## src/rtl/mux_scan_pkg.sv

```systemverilog
// Shared types and constants for the mux1024 scan sequencer.
// Holds the FSM state type, scan mode encodings and default widths.
package mux_scan_pkg;

    localparam int SEL_W_DEF = 10;
    localparam int CNT_W_DEF = SEL_W_DEF + 1;

    localparam logic MODE_COUNT = 1'b0;
    localparam logic MODE_FIND  = 1'b1;

    typedef enum logic [1:0] {
        ST_IDLE = 2'd0,
        ST_SCAN = 2'd1,
        ST_DONE = 2'd2
    } scan_state_t;

endpackage

```

## src/rtl/mux_scan_idx.sv

```systemverilog
// Modular index register plus remaining-sample down-counter.
// Ports: clk, rst (sync, active-high), load/step controls,
//        first_idx/last_idx window bounds, idx (current select),
//        last (no samples remain after the current one).
module mux_scan_idx #(
    parameter int SEL_W = 10
) (
    input  logic             clk,
    input  logic             rst,
    input  logic             load,
    input  logic             step,
    input  logic [SEL_W-1:0] first_idx,
    input  logic [SEL_W-1:0] last_idx,
    output logic [SEL_W-1:0] idx,
    output logic             last
);

    logic [SEL_W-1:0] remaining;

    // Both idx and remaining wrap naturally at 2**SEL_W, which gives the
    // first > last wrap-around window and the full 1024-entry window.
    always_ff @(posedge clk) begin
        if (rst) begin
            idx       <= '0;
            remaining <= '0;
        end else if (load) begin
            idx       <= first_idx;
            remaining <= last_idx - first_idx;
        end else if (step) begin
            idx       <= idx + 1'b1;
            remaining <= remaining - 1'b1;
        end
    end

    assign last = (remaining == '0);

endmodule

```

## src/rtl/mux_scan_ctrl.sv

```systemverilog
// Scan sequencer driving the mux1024 select and sampling its output.
// Ports: clk, rst (sync, active-high), start/abort, first_idx/last_idx/mode
//        (latched on start), s (select), o_in (mux output), busy, done,
//        count (COUNT mode result), found/found_idx (FIND mode result).
module mux_scan_ctrl
    import mux_scan_pkg::*;
#(
    parameter int SEL_W = SEL_W_DEF,
    parameter int CNT_W = CNT_W_DEF
) (
    input  logic             clk,
    input  logic             rst,
    input  logic             start,
    input  logic             abort,
    input  logic [SEL_W-1:0] first_idx,
    input  logic [SEL_W-1:0] last_idx,
    input  logic             mode,
    output logic [SEL_W-1:0] s,
    input  logic             o_in,
    output logic             busy,
    output logic             done,
    output logic [CNT_W-1:0] count,
    output logic             found,
    output logic [SEL_W-1:0] found_idx
);

    scan_state_t state;
    scan_state_t state_nxt;

    logic mode_q;
    logic load;
    logic step;
    logic sample;
    logic idx_last;

    mux_scan_idx #(
        .SEL_W(SEL_W)
    ) u_idx (
        .clk      (clk),
        .rst      (rst),
        .load     (load),
        .step     (step),
        .first_idx(first_idx),
        .last_idx (last_idx),
        .idx      (s),
        .last     (idx_last)
    );

    always_ff @(posedge clk) begin
        if (rst) begin
            state <= ST_IDLE;
        end else begin
            state <= state_nxt;
        end
    end

    // Abort takes priority over the final sample, so an aborted scan
    // never produces a done pulse and never records the aborted sample.
    always_comb begin
        state_nxt = state;
        load      = 1'b0;
        step      = 1'b0;
        sample    = 1'b0;
        unique case (state)
            ST_IDLE: begin
                if (start) begin
                    load      = 1'b1;
                    state_nxt = ST_SCAN;
                end
            end
            ST_SCAN: begin
                if (abort) begin
                    state_nxt = ST_IDLE;
                end else begin
                    sample = 1'b1;
                    if (idx_last || (mode_q == MODE_FIND && o_in)) begin
                        state_nxt = ST_DONE;
                    end else begin
                        step = 1'b1;
                    end
                end
            end
            ST_DONE: begin
                state_nxt = ST_IDLE;
            end
            default: begin
                state_nxt = ST_IDLE;
            end
        endcase
    end

    always_ff @(posedge clk) begin
        if (rst) begin
            mode_q    <= MODE_COUNT;
            count     <= '0;
            found     <= 1'b0;
            found_idx <= '0;
        end else if (load) begin
            mode_q    <= mode;
            count     <= '0;
            found     <= 1'b0;
            found_idx <= '0;
        end else if (sample) begin
            if (mode_q == MODE_COUNT) begin
                count <= count + CNT_W'(o_in);
            end else if (o_in && !found) begin
                found     <= 1'b1;
                found_idx <= s;
            end
        end
    end

    assign busy = (state == ST_SCAN);
    assign done = (state == ST_DONE);

endmodule

```

## config.mk

```make
export PLATFORM = asap7
export DESIGN_NAME = mux_scan_ctrl
export DESIGN_NICKNAME = d
export VERILOG_FILES = /design/src/rtl/mux_scan_pkg.sv /design/src/rtl/mux_scan_idx.sv /design/src/rtl/mux_scan_ctrl.sv
export SDC_FILE = /design/constraint.sdc
export NUM_CORES = 1
export LEC_CHECK = 0
export BUFFER_PORTS_ARGS = -buffer_cell BUFx2_ASAP7_75t_R
export CORE_MARGIN = 1.5
export CORE_UTILIZATION = 40
export CORNER = WC
export CTS_CLUSTER_SIZE = 28
export DETAILED_ROUTE_END_ITERATION = 6
export MAX_ROUTING_LAYER = M5
export PLACE_DENSITY = 0.61
export SYNTH_ARGS = -nofsm -noshare
export SYNTH_HDL_FRONTEND = slang
export SYNTH_HIERARCHICAL = 1
export SYNTH_MINIMUM_KEEP_SIZE = 0
export SYNTH_SLANG_ARGS = --single-unit
```

## constraint.sdc

```tcl
# times in ps, capacitances in fF
create_clock -name clk -period 1751 [get_ports clk]
set_input_delay 350.2 -clock clk [delete_from_list [all_inputs] [get_ports clk]]
set_output_delay 350.2 -clock clk [all_outputs]
set_load 5 [all_outputs]
```

**After elaboration in Yosys (flattened, before gate mapping)**

Cells that the tools add are included.
W data, S select, Z words.

- Flip-flop bits (word level): 45
- Input port bits: 26
- Output and inout port bits: 34

- Add/subtract/negate cells: 4
- Equality and inequality tests: 4
- Muxes and demuxes: 15
- Bitwise operators: 1
- Reduce and logical (&&, ||, !) cells: 11

Operator list:

| cell | count |
|---|---|
| $mux W10 | 4 |
| $add A11 B1 Y11 | 1 |
| $add A10 B1 Y10 const B | 1 |
| $logic_not A10 Y1 | 1 |
| $sub A10 B1 Y10 const B | 1 |
| $sub A10 B10 Y10 | 1 |
| $mux W1 | 7 |
| $mux W2 | 3 |
| $pmux W2 S2 | 1 |
| $reduce_and A2 Y1 | 2 |
| $ne A3 B2 Y1 const B | 1 |
| $reduce_and A3 Y1 | 1 |
| $eq A2 B1 Y1 const B | 1 |
| $eq A2 B2 Y1 const B | 1 |
| $logic_and A1 B1 Y1 | 2 |
| $logic_not A2 Y1 | 1 |
| $ne A2 B2 Y1 const B | 1 |
| $reduce_bool A2 Y1 | 1 |
| $reduce_or A2 Y1 | 1 |
| $logic_not A1 Y1 | 1 |
| $logic_or A1 B1 Y1 | 1 |
| $not A1 Y1 | 1 |

**Depth between registers and ports, before layout**

Gate-level depths: netlist (run 1).

- Depth after elaboration: 7
- Mapped depth: 14

**Hierarchy**

The synthesis (run 1) kept the hierarchy.

By module, submodules not included:

| module | instances | cells each | area an instance (µm²) | seq. area each (µm²) |
|---|---|---|---|---|
| mux_scan_idx | 1 | 218 | 25.588 | 5.832 |
| mux_scan_ctrl | 1 | 154 | 19.348 | 7.290 |

**Worst setup path before layout (run 1)**

No wires, ideal clock.

- Path type: input-to-reg
- Start: in o_in
- End: reg u_idx.idx[9]
- Setup time: 28.1 ps
- Arrival time: 748.6 ps
- Required time: 1722.9 ps
- Path slack: 974.2 ps
- Stages on the path: 11
- Cell sequence: AOI21x1 NAND3x1 INVx1 BUFx3 INVx1 OR3x1 OR3x1 OR3x1 XNOR2x2 AO21x1 AND2x2

- Longest elaborated chain between the ends: 6

Ends and longest elaborated chain:

| element | RTL line | RTL |
|---|---|---|
| start: declaration | mux_scan_ctrl.sv:19 | `input logic o_in,` |
| $logic_and A1 B1 Y1 | mux_scan_ctrl.sv:76 | `if (idx_last \|\| (mode_q == MODE_FIND && o_in)) begin` |
| $logic_or A1 B1 Y1 | mux_scan_ctrl.sv:76 |  |
| $mux W1 | mux_scan_ctrl.sv:76 |  |
| $mux W1 | mux_scan_ctrl.sv:72 | `if (abort) begin` |
| $mux W1 | mux_scan_ctrl.sv:64 | `unique case (state)` |
| via step | mux_scan_ctrl.sv:32 | `logic step;` |
| $reduce_bool A2 Y1 (no line) | n/a |  |
| end signal: assignment | mux_scan_idx.sv:27 | `idx <= first_idx;` |
| end signal: assignment | mux_scan_idx.sv:30 | `idx <= idx + 1'b1;` |
| end: declaration | mux_scan_idx.sv:14 | `output logic [SEL_W-1:0] idx,` |

The timed path passes the listed nets, and every way through them passes these cells.
A chain may end at the register's enable or synchronous reset.

**Final worst setup path (run 1)**

Same ends and word-level chain as after synthesis.

==> results of run 1 <==
[power by group]
part	internal (mW)	total [mW]	switching [mW]
logic	0.00800	0.0160	0.00758
clock network	0.00531	0.0132	0.00792
registers	0.0254	0.0266	0.00110
[per-layer routing]
metal | vias to the layer above | track usage, %
M7 | - | -
M6 | 0 | -
M5 | 0 | 1.88
M4 | 26 | 1.50
M3 | 120 | 10.1
M2 | 1682 | 14.0
M1 | 1328 | -
[cell usage after synthesis]
library cell | count | area [µm²]
AND2x2 | 26 | 2.27
AND3x1 | 17 | 1.49
AND3x2 | 1 | 0.102
AND4x1 | 5 | 0.510
AND4x2 | 2 | 0.233
AND5x1 | 4 | 0.467
AO21x1 | 20 | 1.75
AO221x1 | 5 | 0.729
AO22x1 | 1 | 0.131
AO31x2 | 7 | 1.63
AOI21x1 | 9 | 1.05
AOI221x1 | 1 | 0.204
BUFx2 | 14 | 1.02
BUFx3 | 12 | 1.05
BUFx6f | 3 | 0.437
DFFHQNx1 | 45 | 13.1
FAx1 | 1 | 0.204
INVx1 | 60 | 2.62
INVx2 | 2 | 0.117
MAJx2 | 4 | 0.525
NAND2x1 | 11 | 0.962
NAND3x1 | 3 | 0.481
NOR2x1 | 11 | 0.962
NOR3x1 | 1 | 0.160
OA211x2 | 20 | 2.33
OA21x2 | 16 | 1.63
OA31x2 | 3 | 0.656
OAI21x1 | 4 | 0.467
OR2x2 | 7 | 0.612
OR3x1 | 22 | 1.92
OR4x1 | 5 | 0.510
OR5x1 | 6 | 0.700
XNOR2x2 | 18 | 2.89
XOR2x1 | 1 | 0.175
XOR2x2 | 5 | 0.802
[kinds of logic after synthesis]
family	count (synthesis)
adders and majority gates	5
and+or+nand+nor	121
AOI/OAI and AO/OA	86
DFF	45
buffers and inverters	91
xor gates and xnor gates	24
[final timing paths]
check                           depth (start not counted)           end
worst max-delay path                                   11  u_idx/idx[9]
worst min register to register                          1      count[8]
worst min-delay path                                    1      count[8]
worst max register to register                         13  u_idx/idx[9]
[cell type report]
class	instances	area, µm²	area share [%]
multi-input combinational	236	26.6	53.3
sequential	45	13.1	26.3
timing repair buffer	60	4.37	8.78
inverter	62	2.74	5.50
tap	76	2.22	4.45
clock buffer	7	0.685	1.38
clock inverter	1	0.102	0.205
[stage by stage]
stage / hold slack (ps) / worst slack (ps) / total power, mW / util, %
after detailed placement: 85.9 / 891 / 0.0437 / 45.1
final: 84.7 / 982 / 0.0559 / 45.9
after global placement: 84.5 / 898 / 0.0437 / 45.1
after global routing: 88.1 / 971 / 0.0580 / 45.9
after CTS: 84.8 / 988 / 0.0564 / 45.9
after floorplan: 80.7 / 974 / 0.0415 / -
[cells in the final DEF, fill, tap and decap left out]
cell | synthesis | routed
AND3x2 | 1 | 1
NOR2x1 | 11 | 11
AOI221x1 | 1 | 1
NAND2x1 | 11 | 11
AND2x2 | 26 | 26
BUFx2 | 14 | 65
OAI21x1 | 4 | 4
XOR2x2 | 5 | 5
INVx5 | 0 | 1
AO22x1 | 1 | 1
BUFx10 | 0 | 1
XOR2x1 | 1 | 1
AND3x1 | 17 | 17
BUFx4f | 0 | 1
OR5x1 | 6 | 6
AO221x1 | 5 | 5
NAND3x1 | 3 | 3
NOR3x1 | 1 | 1
OA21x2 | 16 | 16
AND4x1 | 5 | 5
MAJx2 | 4 | 4
AO21x1 | 20 | 20
OR4x1 | 5 | 5
OR3x1 | 22 | 22
OA31x2 | 3 | 3
OR2x2 | 7 | 7
DFFHQNx1 | 45 | 45
XNOR2x2 | 18 | 18
AOI21x1 | 9 | 9
INVx2 | 2 | 2
AND4x2 | 2 | 2
AND5x1 | 4 | 4
FAx1 | 1 | 1
OA211x2 | 20 | 20
AO31x2 | 7 | 7
INVx1 | 60 | 60
[state kept, by name, summed over array words and instances (netlist names)]
| name | flops |
|---|---|
| state | 2 |
| mode_q | 1 |
| found_idx | 10 |
| found | 1 |
| u_idx/idx | 10 |
| count | 11 |
| u_idx/remaining | 10 |
==> qor.csv, run 1 <==
stage;metric;value;unit
status;status;complete, no violations;
final_layout;layout overhead on the synthesized area;10.8;%
floorplanning;starting density of the core;41.4;%
logic_synthesis;Synth Register Bits;45;
drt;final wirelength;845;µm
final_layout;Design Area, Final;49.8;µm²
drt;DRT Pass-1 Iters;3;
sta;f_max;1300;MHz
min_path;startpoint of the lowest-slack hold path;count[8];
sta;RSZ-0062 raised after global routing;false;
cts;CTS H-tree depth;2;
drt;via count;3156;
sta;Slew @ Worst Pin;222;ps
logic_synthesis;register area share after synthesis;29.2;%
floorplanning;die height;13.6;µm
drt;via/cell ratio;6.48;
cts;CTS clock-pin slew for the worst setup and hold paths;64;ps
sta;worst rel slew slack;30.6;%
worst_setup_path;delay-heaviest family, CP;simple AND/OR/NAND/NOR gates;
drt;length of routed M4 wiring;53;µm
logic_synthesis;Synthesized Nets;399;
final_layout;# fillers;569;
worst_setup_path;critical path startpoint category;primary input;
sta;final slew viol count;0;
sta;Tcrit/Tclk final;43.9;%
logic_synthesis;syn avg cell area;0.121;µm²
cts;Num CTS Buffers;5;
worst_setup_path;endpoint type of the worst setup path;flip-flop;
worst_setup_path;Slowest cell on crit path;OR3x1;
placed_design;placed cell area;49.0;µm²
sta;Final TNS setup;0;ps
floorplanning;total die area;185;µm²
floorplanning;io pins;60;
final_layout;antenna fix cells;0;
worst_setup_path;slowest stage delay, CP;69;ps
cts;clk sinks;45;
floorplanning;core area;109;µm²
worst_setup_path;critical path startpoint;o_in;
worst_setup_path;crit-path cells;BUFx2 -> AOI21x1 -> NAND3x1 -> INVx1 -> INVx1 -> OR3x1 -> OR3x1 -> OR3x1 -> XNOR2x2 -> AO21x1 -> AND2x2;
pwr;VDD IR max;0.554;mV
worst_setup_path;CP arrival;833;ps
final_layout;final std cells w/o fill;487;
placed_design;GPL Wtd Cong;0.507;
grt;GRT Util Overall;7.33;%
drt;routed wl M3;373;µm
worst_setup_path;CP bufs+invs;3;
sta;count of final setup violators;0;
logic_synthesis;XOR/XNOR share of the synthesized area;8.60;%
logic_synthesis;adder-cell share of the synthesized area;1.62;%
sta;minimum clock period;769;ps
sta;Final Hold Fails;0;
drt;wl on M2;386;µm
cts;# hold bufs at CTS;0;
cts;Longest Clk Path Bufs;2;
pwr;Pleak;593;nW
floorplanning;Cell Rows;38;
worst_setup_path;R2R setup slack;1017;ps
grt;largest net degree at the start of global routing;23;
cts;CTS tree;built;
drt;DRC viols;0;
worst_setup_path;RR Startpoint;u_idx/remaining[2];
worst_setup_path;Req. time, crit path;1815;ps
logic_synthesis;post-synthesis simple-gate area fraction;25.3;%
grt;grt ovf;0;
pwr;PwrDens;1120;nW/µm²
drt;Starting DRT DRC Count;57;
logic_synthesis;Synth Cell Area;44.9;µm²
floorplanning;Die Width;13.6;µm
placed_design;DP Cell Count;479;
logic_synthesis;post-synthesis compound-gate area fraction;23.6;%
drt;highest routing layer actually used;M5;
placed_design;PortBufs;59;
logic_synthesis;Unique masters post-synth;35;
worst_setup_path;CP Max Fanout;10;
logic_synthesis;largest family of logic cells by synthesized area;simple AND/OR/NAND/NOR gates;
worst_setup_path;Setup Crit Path Kind;primary input to flip-flop;
placed_design;Detail Placement HPWL;673;µm
sta;Clock Skews;9.72;ps
drt;Detail Route Antenna Nets;0;
cts;worst skew pair latency;85;ps
cts;root buf cell;BUFx2;
cts;# resized after CTS;0;
worst_setup_path;Worst path most repeated cell;OR3x1;
logic_synthesis;Post-Synthesis Cells;372;
drt;drt wl/cell;1.74;µm
logic_synthesis;Synth Warn #;33;
final_layout;layout cell share with drive strength beyond 1;43.6;%
run;max_cap viols;0;
cts;postcts setup bufs;0;
grt;first-pass GRT wire length;1370;µm
grt;vias in the first global route;2969;
final_layout;Nets;437;
min_path;Tightest Hold Check Type;flip-flop to flip-flop;
Note: power is estimated with default switching activity, not from simulation.
==> inputs of run 2 (changes only) <==
--- a/config.mk
+++ b/config.mk
@@ -12,7 +12,7 @@
 export CTS_CLUSTER_SIZE = 28
 export DETAILED_ROUTE_END_ITERATION = 6
 export MAX_ROUTING_LAYER = M5
-export PLACE_DENSITY = 0.61
+export PLACE_DENSITY = 0.63
 export SYNTH_ARGS = -nofsm -noshare
 export SYNTH_HDL_FRONTEND = slang
 export SYNTH_HIERARCHICAL = 1
==> constraint.sdc (replaced) <==
# times in ps, capacitances in fF
create_clock -name clk -period 650 [get_ports clk]
set_input_delay 130 -clock clk [delete_from_list [all_inputs] [get_ports clk]]
set_output_delay 130 -clock clk [all_outputs]
set_load 5 [all_outputs]
==> run 2 against run 1 <==
Wire length up 0.36%. Sequential power grew to 2.7 times the previous value. Register-to-register slack worse by 1000 ps. Design area rose by 0.61%. First-iteration DRC count grew 23%. Hold slack worse by 14 ps. Global-route usage is 0.060 points higher. Clock skew increased by 2.3 ps. Largest power group unchanged.
==> qor.csv, run 2 (synthesized netlist as in run 1, its figures left out) <==
stage;metric;value;unit;change
status;status;complete, no violations;;unchanged
sta;f_max;1590;MHz;
worst_setup_path;critical path startpoint;u_idx/remaining[4];;was o_in
final_layout;layout overhead on the synthesized area;11.5;%;was 10.8%
min_path;startpoint of the lowest-slack hold path;rst;;was count[8]
placed_design;placed cell area;49.3;µm²;was 49.0 µm²
pwr;Pleak;598;nW;was 593 nW
final_layout;commonest cells after routing, fill and taps aside;BUFx2 (71), INVx1 (59), DFFHQNx1 (45), AND2x2 (26), OR3x1 (22);;was BUFx2 (65), INVx1 (60), DFFHQNx1 (45), AND2x2 (26), OR3x1 (22)
sta;Clock Skews;12.0;ps;was 9.72 ps
drt;via count;3207;;was 3156
sta;RSZ-0062 raised after global routing;false;;unchanged
cts;# hold bufs at CTS;0;;unchanged
drt;Starting DRT DRC Count;70;;was 57
final_layout;# fillers;605;;was 569
final_layout;Design Area, Final;50.1;µm²;was 49.8 µm²
worst_setup_path;critical path startpoint category;flip-flop;;was primary input
worst_setup_path;Setup Crit Path Kind;flip-flop to flip-flop;;was primary input to flip-flop
sta;worst rel slew slack;35.1;%;was 30.6%
cts;root buf cell;BUFx2;;unchanged
drt;drt wl/cell;1.72;µm;was 1.74 µm
sta;Final TNS setup;0;ps;unchanged
cts;CTS clock-pin slew for the worst setup and hold paths;56;ps;was 64 ps
floorplanning;core area;109;µm²;unchanged
run;max_cap viols;0;;unchanged
cts;Num CTS Buffers;5;;unchanged
grt;vias in the first global route;3033;;was 2969
sta;Tcrit/Tclk final;96.9;%;
floorplanning;total die area;185;µm²;unchanged
drt;wl on M2;389;µm;was 386 µm
sta;Final Hold Fails;0;;unchanged
worst_setup_path;Req. time, crit path;716;ps;was 1815 ps
cts;CTS tree;built;;unchanged
final_layout;Biggest register;count;;unchanged
drt;final wirelength;848;µm;was 845 µm
floorplanning;io pins;60;;unchanged
drt;via/cell ratio;6.52;;was 6.48
cts;clk sinks;45;;unchanged
worst_setup_path;endpoint type of the worst setup path;flip-flop;;unchanged
worst_setup_path;CP Max Fanout;9;;was 10
final_layout;area of the multi-input gates;26.6;µm²;unchanged
final_layout;most common cell after layout, fill and taps aside;BUFx2;;unchanged
floorplanning;die height;13.6;µm;unchanged
drt;DRT Pass-1 Iters;3;;unchanged
sta;minimum clock period;630;ps;
floorplanning;Cell Rows;38;;unchanged
placed_design;PortBufs;59;;unchanged
placed_design;GPL Wtd Cong;0.545;;was 0.507
sta;Slew @ Worst Pin;208;ps;was 222 ps
sta;final slew viol count;0;;unchanged
drt;DRC viols;0;;unchanged
pwr;Pwr Total;0.147;mW;was 0.0559 mW
cts;Longest Clk Path Bufs;2;;unchanged
grt;first-pass GRT wire length;1370;µm;unchanged
drt;Detail Route Antenna Nets;0;;unchanged
sta;count of final setup violators;0;;unchanged
min_path;Tightest Hold Check Type;primary input to flip-flop;;was flip-flop to flip-flop
floorplanning;starting density of the core;41.4;%;unchanged
final_layout;layout cell share with drive strength beyond 1;44.5;%;was 43.6%
grt;grt ovf;0;;unchanged
sta;hold_ws;70.9;ps;was 84.7 ps
grt;GRT Util Overall;7.39;%;was 7.33%
drt;routed wl M3;373;µm;unchanged
grt;largest net degree at the start of global routing;23;;unchanged
final_layout;Largest register FFs;11;;unchanged
placed_design;Detail Placement HPWL;685;µm;was 673 µm
final_layout;Nets;443;;was 437
floorplanning;Die Width;13.6;µm;unchanged
drt;length of routed M4 wiring;42;µm;was 53 µm
final_layout;antenna fix cells;0;;unchanged
worst_setup_path;RR Startpoint;u_idx/remaining[4];;was u_idx/remaining[2]
cts;worst skew pair latency;86;ps;was 85 ps
cts;CTS H-tree depth;2;;unchanged
pwr;PwrDens;2930;nW/µm²;was 1120 nW/µm²
worst_setup_path;CP arrival;696;ps;was 833 ps
final_layout;storage element area;13.1;µm²;unchanged
pwr;VDD IR max;1.22;mV;was 0.554 mV
## run 2: cell types whose count changed in the layout (fill, tap and decap cells not counted)
cell / change
BUFx2: +6
INVx3: +1
INVx2: +1
BUFx4f: -1
INVx1: -1
INVx5: -1
## run 2: area by class of cell
class	instances	share of cell area, %
clock inverter	1	0.145
sequential	45	26.2
clock buffer	6	1.13
timing repair buffer	66	9.60
tap	76	4.42
multi-input combinational	236	53.0
inverter	62	5.50
## run 2: metal layers
metal	global-route usage, %	vias to the layer above	share of wire [%]
M7	-	-	0
M6	-	0	0
M5	2.46	0	5.0
M4	1.31	33	5.0
M3	10.6	132	44
M2	13.4	1704	46
M1	-	1338	-
## run 2: worst max-delay path: stages (launching register included)
cell and delay [ps]:
DFFHQNx1 94, AND3x2 54, AND4x2 66, AND5x1 69
AOI21x1 22, NAND3x1 36, INVx1 26, BUFx2 51
AND3x1 56, AND3x1 43, XOR2x2 42, AO21x1 34
AOI21x1 18
## run 2: final timing paths
path	slack, ps	end	cells after the start
worst max-delay path	20	u_idx/remaining[4]	12
worst min-delay path	71	u_idx/remaining[5]	2
worst max register to register	20	u_idx/remaining[4]	12
worst min register to register	83	count[8]	1
## run 2: report_power, final
| part | switching, mW | internal [mW] |
|---|---|---|
| Combinational | 0.0208 | 0.0220 |
| Sequential | 0.00279 | 0.0684 |
| Clock | 0.0203 | 0.0118 |
## run 2: what timing repair did
item / 4_1_cts / 5_1_grt
setup endpoints to repair: 0 / 1
resized for setup: 0 / 0
setup buffers: 0 / 2
## run 2: through the flow
step | setup slack (ps) | std cells | util [%]
after floorplan | 2.22 | 372 | -
after global placement | 32.3 | 483 | 45.4
after detailed placement | 21.9 | 483 | 45.4
after CTS | 16.2 | 490 | 46.0
after global routing | 0.413 | 492 | 46.1
final | 20.3 | 492 | 46.1
==> inputs of run 3 (changes only) <==
--- a/config.mk
+++ b/config.mk
@@ -6,13 +6,15 @@
 export NUM_CORES = 1
 export LEC_CHECK = 0
 export BUFFER_PORTS_ARGS = -buffer_cell BUFx2_ASAP7_75t_R
+export CELL_PAD_IN_SITES_DETAIL_PLACEMENT = 1
+export CELL_PAD_IN_SITES_GLOBAL_PLACEMENT = 1
 export CORE_MARGIN = 1.5
 export CORE_UTILIZATION = 40
 export CORNER = WC
 export CTS_CLUSTER_SIZE = 28
 export DETAILED_ROUTE_END_ITERATION = 6
 export MAX_ROUTING_LAYER = M5
-export PLACE_DENSITY = 0.63
+export PLACE_DENSITY = 0.77
 export SYNTH_ARGS = -nofsm -noshare
 export SYNTH_HDL_FRONTEND = slang
 export SYNTH_HIERARCHICAL = 1
==> run 3 against run 2 <==
Cell count unchanged. Combinational power up 0.9%. Utilization is 0.13 points higher. First-iteration DRC count fell by 24%. Sequential share of layout area shrank 0.076 points. Sequential power barely moved. Via count shrank 0.81%. Fmax decreased by 0.39%. Die area stayed put. Critical path type unchanged.
==> qor.csv, run 3 (synthesized netlist as in run 1, its figures left out) <==
stage;metric;value;unit;change
drt;length of routed M4 wiring;47;µm;was 42 µm
sta;Tcrit/Tclk final;97.3;%;was 96.9%
sta;worst rel slew slack;43.9;%;was 35.1%
final_layout;most common cell after layout, fill and taps aside;BUFx2;;unchanged
cts;root buf cell;BUFx2;;unchanged
placed_design;GPL Wtd Cong;0.560;;was 0.545
sta;count of final setup violators;0;;unchanged
drt;Starting DRT DRC Count;53;;was 70
sta;f_max;1580;MHz;was 1590 MHz
grt;vias in the first global route;3165;;was 3033
drt;DRC viols;0;;unchanged
cts;worst skew pair latency;82;ps;was 86 ps
cts;Num CTS Buffers;5;;unchanged
drt;final wirelength;888;µm;was 848 µm
drt;via count;3181;;was 3207
final_layout;antenna fix cells;0;;unchanged
worst_setup_path;CP bufs+invs;2;;unchanged
sta;RSZ-0062 raised after global routing;false;;unchanged
pwr;Pleak;601;nW;was 598 nW
drt;DRT Pass-1 Iters;4;;was 3
placed_design;Detail Placement HPWL;735;µm;was 685 µm
sta;minimum clock period;632;ps;was 630 ps
min_path;Tightest Hold Check Type;primary input to flip-flop;;unchanged
worst_setup_path;slowest stage delay, CP;95;ps;was 94 ps
drt;Detail Route Antenna Nets;0;;unchanged
cts;# hold bufs at CTS;0;;unchanged
status;status;complete, no violations;;unchanged
placed_design;PortBufs;59;;unchanged
cts;postcts setup bufs;0;;unchanged
cts;# resized after CTS;0;;unchanged
worst_setup_path;critical path startpoint category;flip-flop;;unchanged
drt;routed wl M3;422;µm;was 373 µm
cts;clk sinks;45;;unchanged
sta;Clock Skews;7.28;ps;was 12.0 ps
floorplanning;io pins;60;;unchanged
run;max_cap viols;0;;unchanged
worst_setup_path;CP Max Fanout;5;;was 9
worst_setup_path;CP arrival;718;ps;was 696 ps
cts;Longest Clk Path Bufs;2;;unchanged
sta;Worst Setup Slack, final;17.8;ps;was 20.3 ps
floorplanning;starting density of the core;41.4;%;unchanged
grt;grt ovf;0;;unchanged
final_layout;commonest cells after routing, fill and taps aside;BUFx2 (70), INVx1 (59), DFFHQNx1 (45), AND2x2 (26), OR3x1 (22);;was BUFx2 (71), INVx1 (59), DFFHQNx1 (45), AND2x2 (26), OR3x1 (22)
final_layout;layout cell share with drive strength beyond 1;44.5;%;unchanged
cts;CTS H-tree depth;2;;unchanged
drt;via/cell ratio;6.47;;was 6.52
worst_setup_path;Setup Crit Path Kind;flip-flop to flip-flop;;unchanged
sta;Slew @ Worst Pin;179;ps;was 208 ps
floorplanning;die height;13.6;µm;unchanged
sta;Final TNS setup;0;ps;unchanged
cts;CTS tree;built;;unchanged
worst_setup_path;delay-heaviest family, CP;simple AND/OR/NAND/NOR gates;;unchanged
final_layout;Nets;442;;was 443
cts;CTS clock-pin slew for the worst setup and hold paths;62;ps;was 56 ps
sta;Final Hold Fails;0;;unchanged
pwr;PwrDens;3040;nW/µm²;was 2930 nW/µm²
final_layout;final core utilization;46.3;%;was 46.1%
grt;largest net degree at the start of global routing;23;;unchanged
final_layout;layout overhead on the synthesized area;11.8;%;was 11.5%
floorplanning;total die area;185;µm²;unchanged
worst_setup_path;Slowest cell on crit path;DFFHQNx1;;unchanged
worst_setup_path;endpoint type of the worst setup path;flip-flop;;unchanged
grt;first-pass GRT wire length;1470;µm;was 1370 µm
drt;drt wl/cell;1.80;µm;was 1.72 µm
final_layout;Largest register FFs;11;;unchanged
sta;final slew viol count;0;;unchanged
floorplanning;core area;109;µm²;unchanged
grt;GRT Util Overall;7.78;%;was 7.39%
floorplanning;Die Width;13.6;µm;unchanged
placed_design;worst slack, placed;23.6;ps;was 21.9 ps
sta;hold_ws;68.0;ps;was 70.9 ps
drt;wl on M2;381;µm;was 389 µm
worst_setup_path;Worst path most repeated cell;OR3x1;;
final_layout;Biggest register;count;;unchanged
floorplanning;Cell Rows;38;;unchanged
pwr;VDD IR max;1.24;mV;was 1.22 mV
worst_setup_path;crit-path cells;AND3x2 -> AND4x2 -> AND5x1 -> AOI21x1 -> NAND3x1 -> INVx1 -> INVx2 -> OR3x1 -> OR3x1 -> OR3x1 -> XNOR2x2 -> AO21x1 -> AND2x2;;was AND3x2 -> AND4x2 -> AND5x1 -> AOI21x1 -> NAND3x1 -> INVx1 -> BUFx2 -> AND3x1 -> AND3x1 -> XOR2x2 -> AO21x1 -> AOI21x1
worst_setup_path;Req. time, crit path;736;ps;was 716 ps
-- run 3: changes by cell type in the layout (fill, tap and decap cells not counted), sizes merged --
cell / previous run / this run
INV: 63 / 62
BUF: 72 / 73
-- run 3: layout make-up --
class	instances	area, µm²
multi-input cells	236	26.6
well taps	76	2.22
flip-flops and latches	45	13.1
clock buffers	8	0.846
repair buffers	65	4.75
fillers	761	58.3
inverters	62	2.76
-- run 3: final timing paths --
check	from	end	slack [ps]	cells past startpoint
setup / recovery	u_idx/remaining[4]	u_idx/idx[9]	18	13
hold / removal	rst	u_idx/remaining[5]	68	2
setup reg to reg	u_idx/remaining[4]	u_idx/idx[9]	18	13
hold reg to reg	count[8]	count[8]	84	1
-- run 3: per-layer routing --
metal,up-vias,GRT usage (%),share of wire [%]
M1,1337,-,-
M2,1707,13.5,43
M3,107,12.0,48
M4,30,1.61,5.3
M5,0,1.92,4.1
M6,0,-,0
M7,-,-,0
-- run 3: through the flow --
stage | instance area (µm²) | power [mW] | std cells
3_5_place_dp | 49.4 | 0.118 | 484
5_1_grt | 50.3 | 0.158 | 492
6_report | 50.3 | 0.153 | 492
3_3_place_gp | 49.4 | 0.117 | 484
4_1_cts | 50.3 | 0.154 | 492
2_1_floorplan | 45.0 | 0.111 | 372
-- run 3: where the power goes --
part	switching (mW)	internal, mW	leakage (nW)	total (mW)
clock network	0.0207	0.0175	14.1	0.0382
logic	0.0211	0.0221	468	0.0436
registers	0.00266	0.0685	118	0.0712
